===== src/rtl/mem_access.sv =====
// Memory-access pipeline stage: captures an execute-stage instruction, runs an
// optional data-memory transaction with timeout, then presents a one-cycle write-back.
module mem_access #(
   parameter int unsigned MEM_TIMEOUT = 15
) (
   input  logic        clk,
   input  logic        rst_n,
   input  logic        ex_valid,
   output logic        ex_ready,
   input  logic [31:0] alu_data,
   input  logic [31:0] rd_data2,
   input  logic [31:0] branch_pc,
   input  logic        zero_flag,
   input  logic        mem_read,
   input  logic        mem_write,
   input  logic        branch,
   input  logic        mem_to_reg,
   input  logic        reg_write,
   input  logic [4:0]  write_reg,
   output logic        dmem_req,
   output logic        dmem_we,
   output logic [31:0] dmem_addr,
   output logic [31:0] dmem_wdata,
   input  logic [31:0] dmem_rdata,
   input  logic        dmem_ack,
   output logic        wb_valid,
   output logic        wb_we,
   output logic [4:0]  wb_reg,
   output logic [31:0] wb_data,
   output logic        branch_taken,
   output logic [31:0] branch_target,
   output logic        misalign,
   output logic        bus_err
);

   localparam int unsigned CW = 8;
   localparam logic [1:0] IDLE = 2'd0;
   localparam logic [1:0] MEM  = 2'd1;
   localparam logic [1:0] DONE = 2'd2;

   logic [1:0]    state, state_nxt;
   logic [CW-1:0] cnt, cnt_nxt;
   logic          c_rd, c_wr, c_br, c_zf, c_m2r, c_rw;
   logic          c_rd_nxt, c_wr_nxt, c_br_nxt, c_zf_nxt, c_m2r_nxt, c_rw_nxt;
   logic [4:0]    c_reg, c_reg_nxt;
   logic [31:0]   c_alu, c_alu_nxt, c_wd, c_wd_nxt, c_bpc, c_bpc_nxt;
   logic [31:0]   rdata_q, rdata_nxt;
   logic          load_ok, load_ok_nxt, mis_q, mis_nxt, bus_q, bus_nxt;
   logic          accept, in_mem, in_done;

   assign accept  = ex_valid & (state != MEM);
   assign in_mem  = (state_nxt == MEM);
   assign in_done = (state_nxt == DONE);

   // Next-state and capture logic
   always_comb begin
      state_nxt   = state;
      cnt_nxt     = cnt;
      c_rd_nxt    = c_rd;
      c_wr_nxt    = c_wr;
      c_br_nxt    = c_br;
      c_zf_nxt    = c_zf;
      c_m2r_nxt   = c_m2r;
      c_rw_nxt    = c_rw;
      c_reg_nxt   = c_reg;
      c_alu_nxt   = c_alu;
      c_wd_nxt    = c_wd;
      c_bpc_nxt   = c_bpc;
      rdata_nxt   = rdata_q;
      load_ok_nxt = load_ok;
      mis_nxt     = mis_q;
      bus_nxt     = bus_q;
      case (state)
         IDLE, DONE: begin
            if (accept) begin
               c_rd_nxt    = mem_read;
               c_wr_nxt    = mem_write;
               c_br_nxt    = branch;
               c_zf_nxt    = zero_flag;
               c_m2r_nxt   = mem_to_reg;
               c_rw_nxt    = reg_write;
               c_reg_nxt   = write_reg;
               c_alu_nxt   = alu_data;
               c_wd_nxt    = rd_data2;
               c_bpc_nxt   = branch_pc;
               load_ok_nxt = 1'b0;
               mis_nxt     = 1'b0;
               bus_nxt     = 1'b0;
               cnt_nxt     = '0;
               state_nxt   = DONE;
               if (mem_read | mem_write) begin
                  if (alu_data[1:0] == 2'b00) begin
                     state_nxt = MEM;
                     cnt_nxt   = CW'(1);
                  end else begin
                     mis_nxt = 1'b1;
                  end
               end
            end else begin
               state_nxt = IDLE;
            end
         end
         MEM: begin
            // An ack on the final permitted cycle still counts as success
            if (dmem_ack) begin
               rdata_nxt   = dmem_rdata;
               load_ok_nxt = c_rd;
               cnt_nxt     = '0;
               state_nxt   = DONE;
            end else if (cnt == CW'(MEM_TIMEOUT)) begin
               bus_nxt   = 1'b1;
               cnt_nxt   = '0;
               state_nxt = DONE;
            end else begin
               cnt_nxt = cnt + CW'(1);
            end
         end
         default: state_nxt = IDLE;
      endcase
   end

   always_ff @(posedge clk) begin
      if (!rst_n) begin
         state   <= IDLE;
         cnt     <= '0;
         c_rd    <= 1'b0;
         c_wr    <= 1'b0;
         c_br    <= 1'b0;
         c_zf    <= 1'b0;
         c_m2r   <= 1'b0;
         c_rw    <= 1'b0;
         c_reg   <= '0;
         c_alu   <= '0;
         c_wd    <= '0;
         c_bpc   <= '0;
         rdata_q <= '0;
         load_ok <= 1'b0;
         mis_q   <= 1'b0;
         bus_q   <= 1'b0;
      end else begin
         state   <= state_nxt;
         cnt     <= cnt_nxt;
         c_rd    <= c_rd_nxt;
         c_wr    <= c_wr_nxt;
         c_br    <= c_br_nxt;
         c_zf    <= c_zf_nxt;
         c_m2r   <= c_m2r_nxt;
         c_rw    <= c_rw_nxt;
         c_reg   <= c_reg_nxt;
         c_alu   <= c_alu_nxt;
         c_wd    <= c_wd_nxt;
         c_bpc   <= c_bpc_nxt;
         rdata_q <= rdata_nxt;
         load_ok <= load_ok_nxt;
         mis_q   <= mis_nxt;
         bus_q   <= bus_nxt;
      end
   end

   // Outputs registered from the next-cycle view of state and captured fields
   always_ff @(posedge clk) begin
      if (!rst_n) begin
         ex_ready      <= 1'b1;
         dmem_req      <= 1'b0;
         dmem_we       <= 1'b0;
         dmem_addr     <= '0;
         dmem_wdata    <= '0;
         wb_valid      <= 1'b0;
         wb_we         <= 1'b0;
         wb_reg        <= '0;
         wb_data       <= '0;
         branch_taken  <= 1'b0;
         branch_target <= '0;
         misalign      <= 1'b0;
         bus_err       <= 1'b0;
      end else begin
         ex_ready      <= ~in_mem;
         dmem_req      <= in_mem;
         dmem_we       <= in_mem & c_wr_nxt;
         dmem_addr     <= in_mem ? c_alu_nxt : '0;
         dmem_wdata    <= in_mem ? c_wd_nxt : '0;
         wb_valid      <= in_done;
         wb_we         <= in_done & c_rw_nxt & ~mis_nxt & ~bus_nxt;
         wb_reg        <= in_done ? c_reg_nxt : '0;
         wb_data       <= !in_done ? '0 :
                          (c_m2r_nxt & load_ok_nxt) ? rdata_nxt : c_alu_nxt;
         branch_taken  <= in_done & c_br_nxt & c_zf_nxt;
         branch_target <= in_done ? c_bpc_nxt : '0;
         misalign      <= in_done & mis_nxt;
         bus_err       <= in_done & bus_nxt;
      end
   end

endmodule


===== config.mk =====
export PLATFORM = ihp-sg13g2
export DESIGN_NAME = mem_access
export DESIGN_NICKNAME = d
export VERILOG_FILES = /design/src/rtl/mem_access.sv
export SDC_FILE = /design/constraint.sdc
export NUM_CORES = 1
export LEC_CHECK = 0
export BUFFER_PORTS_ARGS = -buffer_cell sg13g2_buf_2
export CAP_MARGIN = 20
export CORE_UTILIZATION = 60
export CTS_BUF_LIST = sg13g2_buf_4
export DETAILED_ROUTE_END_ITERATION = 10
export GPL_ROUTABILITY_DRIVEN = 0
export HOLD_SLACK_MARGIN = 0.15
export PLACE_DENSITY_LB_ADDON = 0.08
export SYNTH_ARGS = -nofsm -noshare
export SYNTH_HDL_FRONTEND = slang
export SYNTH_SLANG_ARGS = --single-unit

===== constraint.sdc =====
create_clock -name clk -period 2 [get_ports clk]
set_input_delay 0.2 -clock clk [delete_from_list [all_inputs] [get_ports clk]]
set_output_delay 0.2 -clock clk [all_outputs]
set_load 0.05 [all_outputs]

# Word-level counts from Yosys, hierarchy flattened
# Index checks and enable logic that the tools add are counted.
# classes
n_bitwise	14
reduce_logical	8
mul	0
n_shift	0
div_mod_pow	0
n_lt_le_gt_ge	0
mux	44
eq_ne	7
add_sub_neg	1
# op_table
op	count
$mux 32	9
$mux 8	3
$mux 1	21
$pmux 8 s2	1
$and 1x1->1	10
$mux 2	5
$mux 5	2
$add 8x1->8 const B	1
$eq 8x4->1 const B	1
$reduce_and 2->1	4
$eq 2x1->1 const B	2
$eq 2x2->1 const B	2
$logic_not 2->1	2
$pmux 1 s2	2
$pmux 2 s2	1
$not 1->1	3
$ne 2x1->1 const B	1
$ne 2x2->1 const B	1
$reduce_bool 2->1	1
$reduce_or 2->1	1
$or 1x1->1	1
# word_totals
latchBits	0
n_memories	0
inputBits	143
ram_bits	0
rom_bits	0
ff_bits	293

# Logic depth before layout (Yosys ltp)
# Gate-level depths: netlist (run 1).
# logic_depth
depth_word	9
ltp_mapped	8
depth_no_buf	4

# Least setup slack after synthesis (run 1)
# Ideal clock, no wire load.
# synth_path
path_kind	register to register
startpoint	reg state[1]
endpoint	reg wb_data[22]
stages_incl_launch_ff	8
path_buffers	3
t_required_ps	1864
t_arrival_ps	1073
slack_ps	790
cell_sequence	dfrbpq_1 nand3b_1 buf_4 and3_1 buf_2 buf_2 a221oi_1 nor4_2
# synth_via
elab_chain_len	6
word_cells_on_any_way	21
# synth_lines
item	line_no	rtl
start, declared	41	logic [1:0] state, state_nxt;
start signal, assigned	141	state <= state_nxt;
$ne 2x1->1	51	assign accept = ex_valid & (state != MEM);
$and 1x1->1	51	
$mux 2 / $mux 1 (equally long branches)	75	if (accept) begin
$pmux 2 s2 (tied with other cells)	73	case (state)
$eq 2x2->1 / $and 1x1->1 (equally long branches)	53, 186	
$reduce_and 2->1 (no source line) / $mux 32 (equally long branches)	--	
end signal, assigned	185	wb_data <= !in_done ? '0 :
end, declared	29	output logic [31:0] wb_data,
# Several ways; a longest one is shown, not always the timed one.
# A chain may end at the register's enable or synchronous reset.

# Final worst setup path (run 1)
# layout_path
startpoint	reg state[0]
endpoint	reg branch_target[14]
# layout_via
elab_chain_len	6
word_cells_on_any_way	14
# layout_lines
item	line_no	rtl
$ne 2x1->1	51	
$and 1x1->1	51	
$mux 2	75	
$pmux 2 s2	73	
$eq 2x2->1	53	assign in_done = (state_nxt == DONE);
$reduce_and 2->1 (no source line)	--	
end signal, assigned	188	branch_target <= in_done ? c_bpc_nxt : '0;
end, declared	31	output logic [31:0] branch_target,
# Several ways; a longest one is shown, not always the timed one.

==> results.py, run 1 <==
metrics = {
    "run_status": {
        "status": "finished, final reports clean",
    },
    "global_route": {
        "antenna_found_initial": 0,
        "grt_pass1_vias": 10900,
        "gr-total-overflow": 0,
        "gr-usage-all-layers_pct": 13.1,
        "grt_pass1_wl_um": 79500,
        "grt_max_degree": 9,
    },
    "clock_tree": {
        "clock-sinks": 291,
        "cts_buffers": 57,
        "holdBufCountCts": 140,
        "clk_latency_ns": 0.39,
        "post-cts-setup-buffers": 0,
        "cts_resized": 0,
        "cts_tree": "built",
        "root_buffer": "buf_4",
        "path_clk_slew_ns": 0.05,
        "clockBufferDepth": 3,
        "htree_levels": 3,
    },
    "final_layout": {
        "diodes": 0,
        "layout_common_cells": "buf_2 (292), dfrbpq_1 (291), tiehi (291), nand2_1 (180), dlygate4sd3_1 (140)",
        "nNetsFinal": 2079,
        "final_common_cell": "buf_2",
        "syn2layout_area_growth_pct": 36.0,
        "drive_above_1_share_pct": 19.9,
    },
    "floorplan": {
        "dieArea_mm2": 0.0518,
        "io_pins": 284,
        "die_y_um": 228,
        "core.rowCount": 50,
        "die_width_um": 228,
        "tapcell.inserted": 0,
        "start_util_pct": 61.4,
        "core-area_mm2": 0.0363,
    },
    "hold_path": {
        "min_path_cells": 4,
        "hp-class": "in -> reg",
    },
    "drt": {
        "wl_um": 52000,
        "num_vias": 10500,
        "drc_errors": 0,
        "viasPerCell": 5.35,
        "drtPass1Iterations": 5,
        "wl_per_cell_um": 26.4,
        "first_iter_violations": 833,
        "postRouteAntennaNets": 0,
    },
    "timing": {
        "period_share_pct": 88.1,
        "drv_fanout": 0,
        "setup_viol": 0,
        "tns_ns": 0,
        "worstMarginPinSlew_ns": 0.443,
        "slew_headroom_pct": 82.3,
        "finClkSkew_ns": 0.0314,
        "layout_setup_ws_ns": 0.238,
        "rsz0062_at_grt": "false",
        "min_period_ns": 1.76,
        "report.final.slew_viol_count": 0,
        "fmax_mhz": 567,
        "final_hold_viol_count": 0,
        "hold_slack_ns": 0.179,
    },
    "worst_setup_path": {
        "crit_fanout": 8,
        "arrival_ns": 2.01,
        "crit_required_ns": 2.25,
        "crit_type": "reg -> reg",
        "cp-end-kind": "register",
        "reg2reg_depth": 7,
        "start_kind": "register",
    },
    "logic_synthesis": {
        "synth.avg_cell_area_um2": 19.8,
        "synth_cell_types": 31,
        "syn_area_mm2": 0.0223,
        "yosys-top-cells-area": "dfrbpq_1 (64%), nand2_1 (5.9%), a21oi_1 (4.5%)",
        "synth_top_area_share_pct": 64.0,
        "ys_warn_count": 1,
        "yosys.area.top_type": "dfrbpq_1",
        "ys_ff_latch": 291,
        "synth-seq-area-share_pct": 64.0,
        "syn-instance-count": 1123,
    },
    "flow_run": {
        "cap_violations": 0,
    },
    "placement": {
        "place_ws_ns": 0.320,
        "dp_hpwl_um": 36300,
        "portBuffers": 283,
    },
    "power": {
        "leakagePower_nw": 594,
        "powerDensity_mw_per_mm2": 385,
        "total_power_mw": 11.7,
        "ir_worst_vdd_mv": 5.79,
    },
}
==> cell usage after synthesis <==
master and number:
a221oi_1 33, nand2_1 180, nand3_1 38, nor3_1 68, a22oi_1 2, and3_1 2, or2_1 1, mux2_1 39
a21oi_1 111, o21ai_1 7, or3_1 3, nor4_2 29, nand3b_1 2, nor4_1 6, and2_1 4, tiehi 1
buf_8 8, and4_1 2, nor2_2 2, buf_2 34, nor2b_1 72, inv_1 42, nand4_1 3, buf_1 43
buf_4 13, dfrbpq_1 291, a21o_1 1, nor2_1 79, nand2b_1 5, a21oi_2 1, xor2_1 1
==> layout make-up <==
| cell class | instances | area (um2) |
|---|---|---|
| Timing Repair Buffer | 562 | 5880 |
| Sequential cell | 291 | 14300 |
| Tie cell | 291 | 2110 |
| Clock buffer | 57 | 827 |
| Inverter | 42 | 229 |
| Multi-Input combinational cell | 691 | 6770 |
| Clock inverter | 34 | 207 |
| Fill cell | 1270 | 6000 |
==> report_power, final <==
| group | switching, mW | internal, mW |
|---|---|---|
| clock | 1.38 | 1.11 |
| sequential | 0.0439 | 8.08 |
| combinational | 0.595 | 0.435 |
==> critical path: stages, from the launching register on <==
cell and delay, ns:
dfrbpq_1 0.22, nor2b_1 0.23, buf_1 0.29, buf_1 0.23
buf_1 0.22, nand2_1 0.13, a21oi_1 0.14, nor2b_1 0.15
==> routing by layer <==
metal,wire (um),share of wire [%],global-route usage (%),up-vias
Metal5,65,0.12,0,-
Metal4,2440,4.7,0.337,8
Metal2,28800,55,35.5,4751
Metal1,-,-,-,5375
Metal3,20700,40,18.5,387
==> through the flow <==
step | utilization (%) | std cells | instance area (um2)
floorplan | - | 1413 | 24400
global placement | 74.3 | 1737 | 27000
detailed placement | 74.3 | 1737 | 27000
CTS | 83.5 | 1968 | 30300
global route | 83.5 | 1968 | 30300
finish | 83.5 | 1968 | 30300
==> path summary, 6_finish.rpt <==
kind / from / endpoint / slack [ns]
max: state[0]$_SDFF_PN0_ / branch_target[14]$_SDFF_PN0_ / 0.24
min: dmem_ack / rdata_q[19]$_SDFF_PN0_ / 0.18
max reg2reg: state[0]$_SDFF_PN0_ / branch_target[14]$_SDFF_PN0_ / 0.24
min reg2reg: rdata_q[1]$_SDFF_PN0_ / rdata_q[1]$_SDFF_PN0_ / 0.30
==> cells by family (layout without fill, tap and decap cells) <==
kind of cell,count (synthesis),after routing,synth area share (%)
other,1,291,0.0326
xor gates and xnor gates,1,1,0.0652
DFF,291,291,64.0
AOI/OAI and AO/OA,155,155,7.18
buffers and inverters,140,695,5.51
muxes,39,39,3.18
and+or+nand+nor,496,496,20.0
Power figures use the tool's default switching activity.
==> run 2, diff against run 1 <==
--- a/config.mk
+++ b/config.mk
@@ -7,7 +7,7 @@
 export LEC_CHECK = 0
 export BUFFER_PORTS_ARGS = -buffer_cell sg13g2_buf_2
 export CAP_MARGIN = 20
-export CORE_UTILIZATION = 60
+export CORE_UTILIZATION = 25
 export CTS_BUF_LIST = sg13g2_buf_4
 export DETAILED_ROUTE_END_ITERATION = 10
 export GPL_ROUTABILITY_DRIVEN = 0
==> results.py, run 2 (synthesis results as in run 1) <==
metrics = {
    "drt": {
        "num_vias": 9923,
        "viasPerCell": 4.96,
        "postRouteAntennaNets": 0,
        "wl_um": 55600,
        "first_iter_violations": 337,
        "dr_wl_metal3_um": 25500,
        "wl_metal2_um": 29800,
        "wl_per_cell_um": 27.8,
        "drtPass1Iterations": 4,
        "dr_wl_metal4_um": 284,
        "drc_errors": 0,
    },
    "run_status": {
        "status": "finished, violations left",
        "violations": "fanout limit",
    },
    "worst_setup_path": {
        "arrival_ns": 2.12,
        "crit_type": "reg -> reg",
        "cpPeakStageDelay_ns": 0.40,
        "cp-end-kind": "register",
        "start_kind": "register",
        "crit_fanout": 8,
        "crit_required_ns": 2.37,
        "crit_chain": "nor2b_1 > buf_2 > buf_2 > buf_1 > buf_1 > nand2_1 > a21oi_1 > dlygate4sd3_1",
        "critPathSlowestCell": "dlygate4sd3_1",
    },
    "timing": {
        "period_share_pct": 87.5,
        "final_hold_viol_count": 0,
        "drv_fanout": 1,
        "layout_setup_ws_ns": 0.249,
        "tns_ns": 0,
        "report.final.slew_viol_count": 0,
        "fmax_mhz": 571,
        "worstMarginPinSlew_ns": 0.301,
        "finClkSkew_ns": 0.0231,
        "setup_viol": 0,
        "min_period_ns": 1.75,
        "rsz0062_at_grt": "false",
        "slew_headroom_pct": 88.0,
    },
    "final_layout": {
        "nNetsFinal": 2108,
        "multiInputGateArea_mm2": 0.00677,
        "layout_common_cells": "buf_2 (296), dfrbpq_1 (291), tiehi (291), nand2_1 (180), dlygate4sd3_1 (151)",
        "diodes": 0,
        "syn2layout_area_growth_pct": 38.7,
        "nFillCells": 5747,
        "drive_above_1_share_pct": 21.0,
        "seq_area_mm2": 0.0143,
        "final_common_cell": "buf_2",
    },
    "power": {
        "leakagePower_nw": 3700,
        "p_clk_share_pct": 25.3,
        "p_int_mw": 10.1,
        "p_comb_share_pct": 8.5,
        "power_frac_seq_pct": 66.2,
        "powerDensity_mw_per_mm2": 398,
        "swShare_pct": 17.8,
        "ir_worst_vdd_mv": 5.05,
        "p_sw_mw": 2.19,
    },
    "global_route": {
        "grt_pass1_vias": 11000,
        "antenna_found_initial": 0,
        "gr-usage-all-layers_pct": 6.60,
        "gr-total-overflow": 0,
        "grt_pass1_wl_um": 82400,
        "grt_max_degree": 17,
    },
    "floorplan": {
        "die_y_um": 333,
        "tapcell.inserted": 0,
        "dieArea_mm2": 0.111,
        "core.rowCount": 78,
        "io_pins": 284,
        "start_util_pct": 25.3,
        "core-area_mm2": 0.0879,
        "die_width_um": 333,
    },
    "clock_tree": {
        "path_clk_slew_ns": 0.05,
        "clockBufferDepth": 3,
        "clock-sinks": 291,
        "clk_latency_ns": 0.50,
        "cts_buffers": 74,
        "htree_levels": 4,
        "post-cts-setup-buffers": 0,
        "cts_tree": "built",
        "root_buffer": "buf_4",
    },
    "placement": {
        "place_ws_ns": 0.367,
        "portBuffers": 283,
        "dp_hpwl_um": 43200,
    },
    "hold_path": {
        "hp-class": "in -> reg",
    },
    "flow_run": {
        "cap_violations": 0,
    },
}
-- run 2: power by group through the flow --
| stage | Combinational, mW | Clock (mW) | Sequential (mW) |
|---|---|---|---|
| after detailed placement | 0.868 | 0 | 8.23 |
| after global routing | 1.15 | 3.51 | 8.13 |
| final | 1.04 | 3.11 | 8.13 |
| after global placement | 0.871 | 0 | 8.23 |
| after CTS | 1.05 | 3.24 | 8.13 |
| after floorplan | 0.432 | 0 | 8.33 |
-- run 2: per-layer routing --
metal	part of all wire (%)	global-route usage [%]
Metal2	54	15.8
Metal3	46	11.0
Metal4	0.51	0
Metal5	0	0
-- run 2: timing repair --
action,in CTS,in global routing
resized for setup,0,0
endpoints found under the setup margin,0,0
endpoints found under the hold margin,284,0
hold buffers,151,0
-- run 2: area by class of cell --
cell class	count	area share, %
clock buffers	81	3.81
clock inverters	32	0.617
inverters	42	0.740
multi-input cells	691	21.9
flip-flops and latches	291	46.2
tie cells	291	6.84
repair buffers	574	19.9
-- run 2: per-stage QoR --
stage / area [um2] / util [%] / std cells / hold slack [ns] / power (mW)
after CTS: 30900 / 35.1 / 2002 / 0.199 / 12.4
after detailed placement: 27100 / 30.8 / 1738 / 0.292 / 9.10
after global placement: 27100 / 30.8 / 1738 / 0.284 / 9.10
final: 30900 / 35.1 / 2002 / 0.265 / 12.3
after global routing: 30900 / 35.1 / 2002 / 0.153 / 12.8
after floorplan: 24400 / - / 1413 / 0.272 / 8.77
-- run 2: path summary, 6_finish.rpt --
| path | start | endpoint | slack [ns] | cells after the start |
|---|---|---|---|---|
| worst max register to register | state[0]$_SDFF_PN0_ | c_wd[31]$_SDFF_PN0_ | 0.25 | 8 |
| worst min-delay path | write_reg[4] | c_reg[4]$_SDFF_PN0_ | 0.27 | 4 |
| worst max-delay path | state[0]$_SDFF_PN0_ | c_wd[31]$_SDFF_PN0_ | 0.25 | 8 |
| worst min register to register | c_rw$_SDFF_PN0_ | c_rw$_SDFF_PN0_ | 0.30 | 2 |
-- run 2: worst max-delay path: cells and delay by family, from the launching register on --
| kind | cells | cell delay [ns] |
|---|---|---|
| flops | 1 | 0.22 |
| compound gates | 1 | 0.09 |
| simple gates | 2 | 0.27 |
| buf+inv | 5 | 1.04 |
==> run 3, diff against run 2 <==
--- a/config.mk
+++ b/config.mk
@@ -8,7 +8,6 @@
 export BUFFER_PORTS_ARGS = -buffer_cell sg13g2_buf_2
 export CAP_MARGIN = 20
 export CORE_UTILIZATION = 25
-export CTS_BUF_LIST = sg13g2_buf_4
 export DETAILED_ROUTE_END_ITERATION = 10
 export GPL_ROUTABILITY_DRIVEN = 0
 export HOLD_SLACK_MARGIN = 0.15
==> results.py, run 3 (synthesis results as in run 1) <==
metrics = {
    "run_status": {
        "status": "finished, final reports clean",
    },
    "worst_setup_path": {
        "cpPeakStageDelay_ns": 0.30,
        "cp.buffers_inverters": 3,
        "crit_required_ns": 2.14,
        "critPathSlowestCell": "nor2b_1",
        "cp-end-kind": "register",
        "worst-r2r-setup-slack_ns": 0.44,
        "crit_chain": "nor2b_1 > buf_1 > buf_1 > buf_1 > nand3_1 > a21oi_1",
        "critPathMostFrequentCell": "buf_1",
        "crit_type": "reg -> reg",
        "start_kind": "register",
        "crit_family": "buffers and inverters",
        "crit_fanout": 8,
        "arrival_ns": 1.70,
    },
    "power": {
        "total_power_mw": 14.6,
        "ir_worst_vdd_mv": 10.9,
        "powerDensity_mw_per_mm2": 472,
        "leakagePower_nw": 3720,
    },
    "final_layout": {
        "nFillCells": 5689,
        "multiInputGateArea_mm2": 0.00677,
        "layout_common_cells": "buf_2 (296), dfrbpq_1 (291), tiehi (291), nand2_1 (180), buf_1 (122)",
        "stdcell_count": 1892,
        "stdcell_area_mm2": 0.0310,
        "diodes": 0,
        "nNetsFinal": 2033,
        "syn2layout_area_growth_pct": 39.3,
        "seq_area_mm2": 0.0143,
        "drive_above_1_share_pct": 20.2,
        "final_common_cell": "buf_2",
    },
    "hold_path": {
        "hp-class": "in -> reg",
    },
    "drt": {
        "viasPerCell": 5.02,
        "wl_um": 54900,
        "num_vias": 9494,
        "first_iter_violations": 283,
        "wl_per_cell_um": 29.0,
        "postRouteAntennaNets": 0,
        "drc_errors": 0,
        "drtPass1Iterations": 4,
    },
    "clock_tree": {
        "root_buffer": "buf_16",
        "htree_levels": 3,
        "cts_resized": 0,
        "path_clk_slew_ns": 0.03,
        "clockBufferDepth": 3,
        "cts_buffers": 46,
        "cts_tree": "built",
        "clock-sinks": 291,
        "clk_latency_ns": 0.28,
    },
    "floorplan": {
        "tapcell.inserted": 0,
        "start_util_pct": 25.3,
        "core-area_mm2": 0.0879,
        "io_pins": 284,
        "core.rowCount": 78,
        "die_width_um": 333,
        "dieArea_mm2": 0.111,
        "die_y_um": 333,
    },
    "placement": {
        "portBuffers": 283,
        "dpl_cell_area_mm2": 0.0271,
        "dp_cells": 1738,
        "dp_hpwl_um": 43200,
    },
    "global_route": {
        "grt_pass1_vias": 10600,
        "gr-total-overflow": 0,
        "grt_max_degree": 9,
        "antenna_found_initial": 0,
        "grt_pass1_wl_um": 80900,
        "gr-usage-all-layers_pct": 6.41,
    },
    "timing": {
        "final_hold_viol_count": 0,
        "drv_fanout": 0,
        "slew_headroom_pct": 88.1,
        "fmax_mhz": 643,
        "min_period_ns": 1.56,
        "finClkSkew_ns": 0.00900,
        "hold_slack_ns": 0.216,
        "report.final.slew_viol_count": 0,
        "setup_viol": 0,
        "tns_ns": 0,
        "worstMarginPinSlew_ns": 0.300,
        "rsz0062_at_grt": "false",
        "period_share_pct": 77.8,
    },
    "flow_run": {
        "cap_violations": 0,
    },
}
==> run 3: changes by cell type in the layout (fill, tap and decap cells not counted), sizes merged <==
cell,delta
buf,-31
dlygate4sd3,-47
inv,-32
==> run 3: repair_timing <==
item / 4_1_cts / 5_1_grt
hold buffers: 104 / 0
setup buffers: 0 / 0
hold endpoints to repair: 144 / 0
==> run 3: power by group <==
group	internal (mW)	total (mW)	switching, mW
clock	3.63	5.49	1.85
combinational	0.408	0.983	0.575
sequential	8.13	8.17	0.0392
total	12.2	14.6	2.46
==> run 3: layout make-up <==
type | count | area share, %
repair buffers | 527 | 17.3
tie cells | 291 | 6.81
multi-input cells | 691 | 21.8
inverters | 42 | 0.737
flip-flops and latches | 291 | 46.0
clock buffers | 50 | 7.31
==> run 3: routing by layer <==
metal / global-route usage (%) / routed length, um
Metal5: 0 / 8
Metal4: 0 / 109
Metal3: 10.9 / 25100
Metal2: 15.1 / 29700
==> run 3: tightest hold or removal path, delay by kind of cell <==
family,cells,cell delay [ns]
buffers and inverters,1,0.06
and+or+nand+nor,1,0.07
muxes,1,0.12
==> run 3: worst paths after layout <==
kind | start | end | cells past startpoint
worst max register to register | state[0]$_SDFF_PN0_ | rdata_q[28]$_SDFF_PN0_ | 6
worst max-delay path | state[0]$_SDFF_PN0_ | rdata_q[28]$_SDFF_PN0_ | 6
worst min-delay path | branch | c_br$_SDFF_PN0_ | 3
worst min register to register | c_rw$_SDFF_PN0_ | c_rw$_SDFF_PN0_ | 2
==> run 3: metrics by stage <==
stage	util, %	setup WS, ns
floorplan	-	0.790
global placement	30.8	0.339
detailed placement	30.8	0.367
CTS	35.3	0.396
global route	35.3	0.255
finish	35.3	0.444
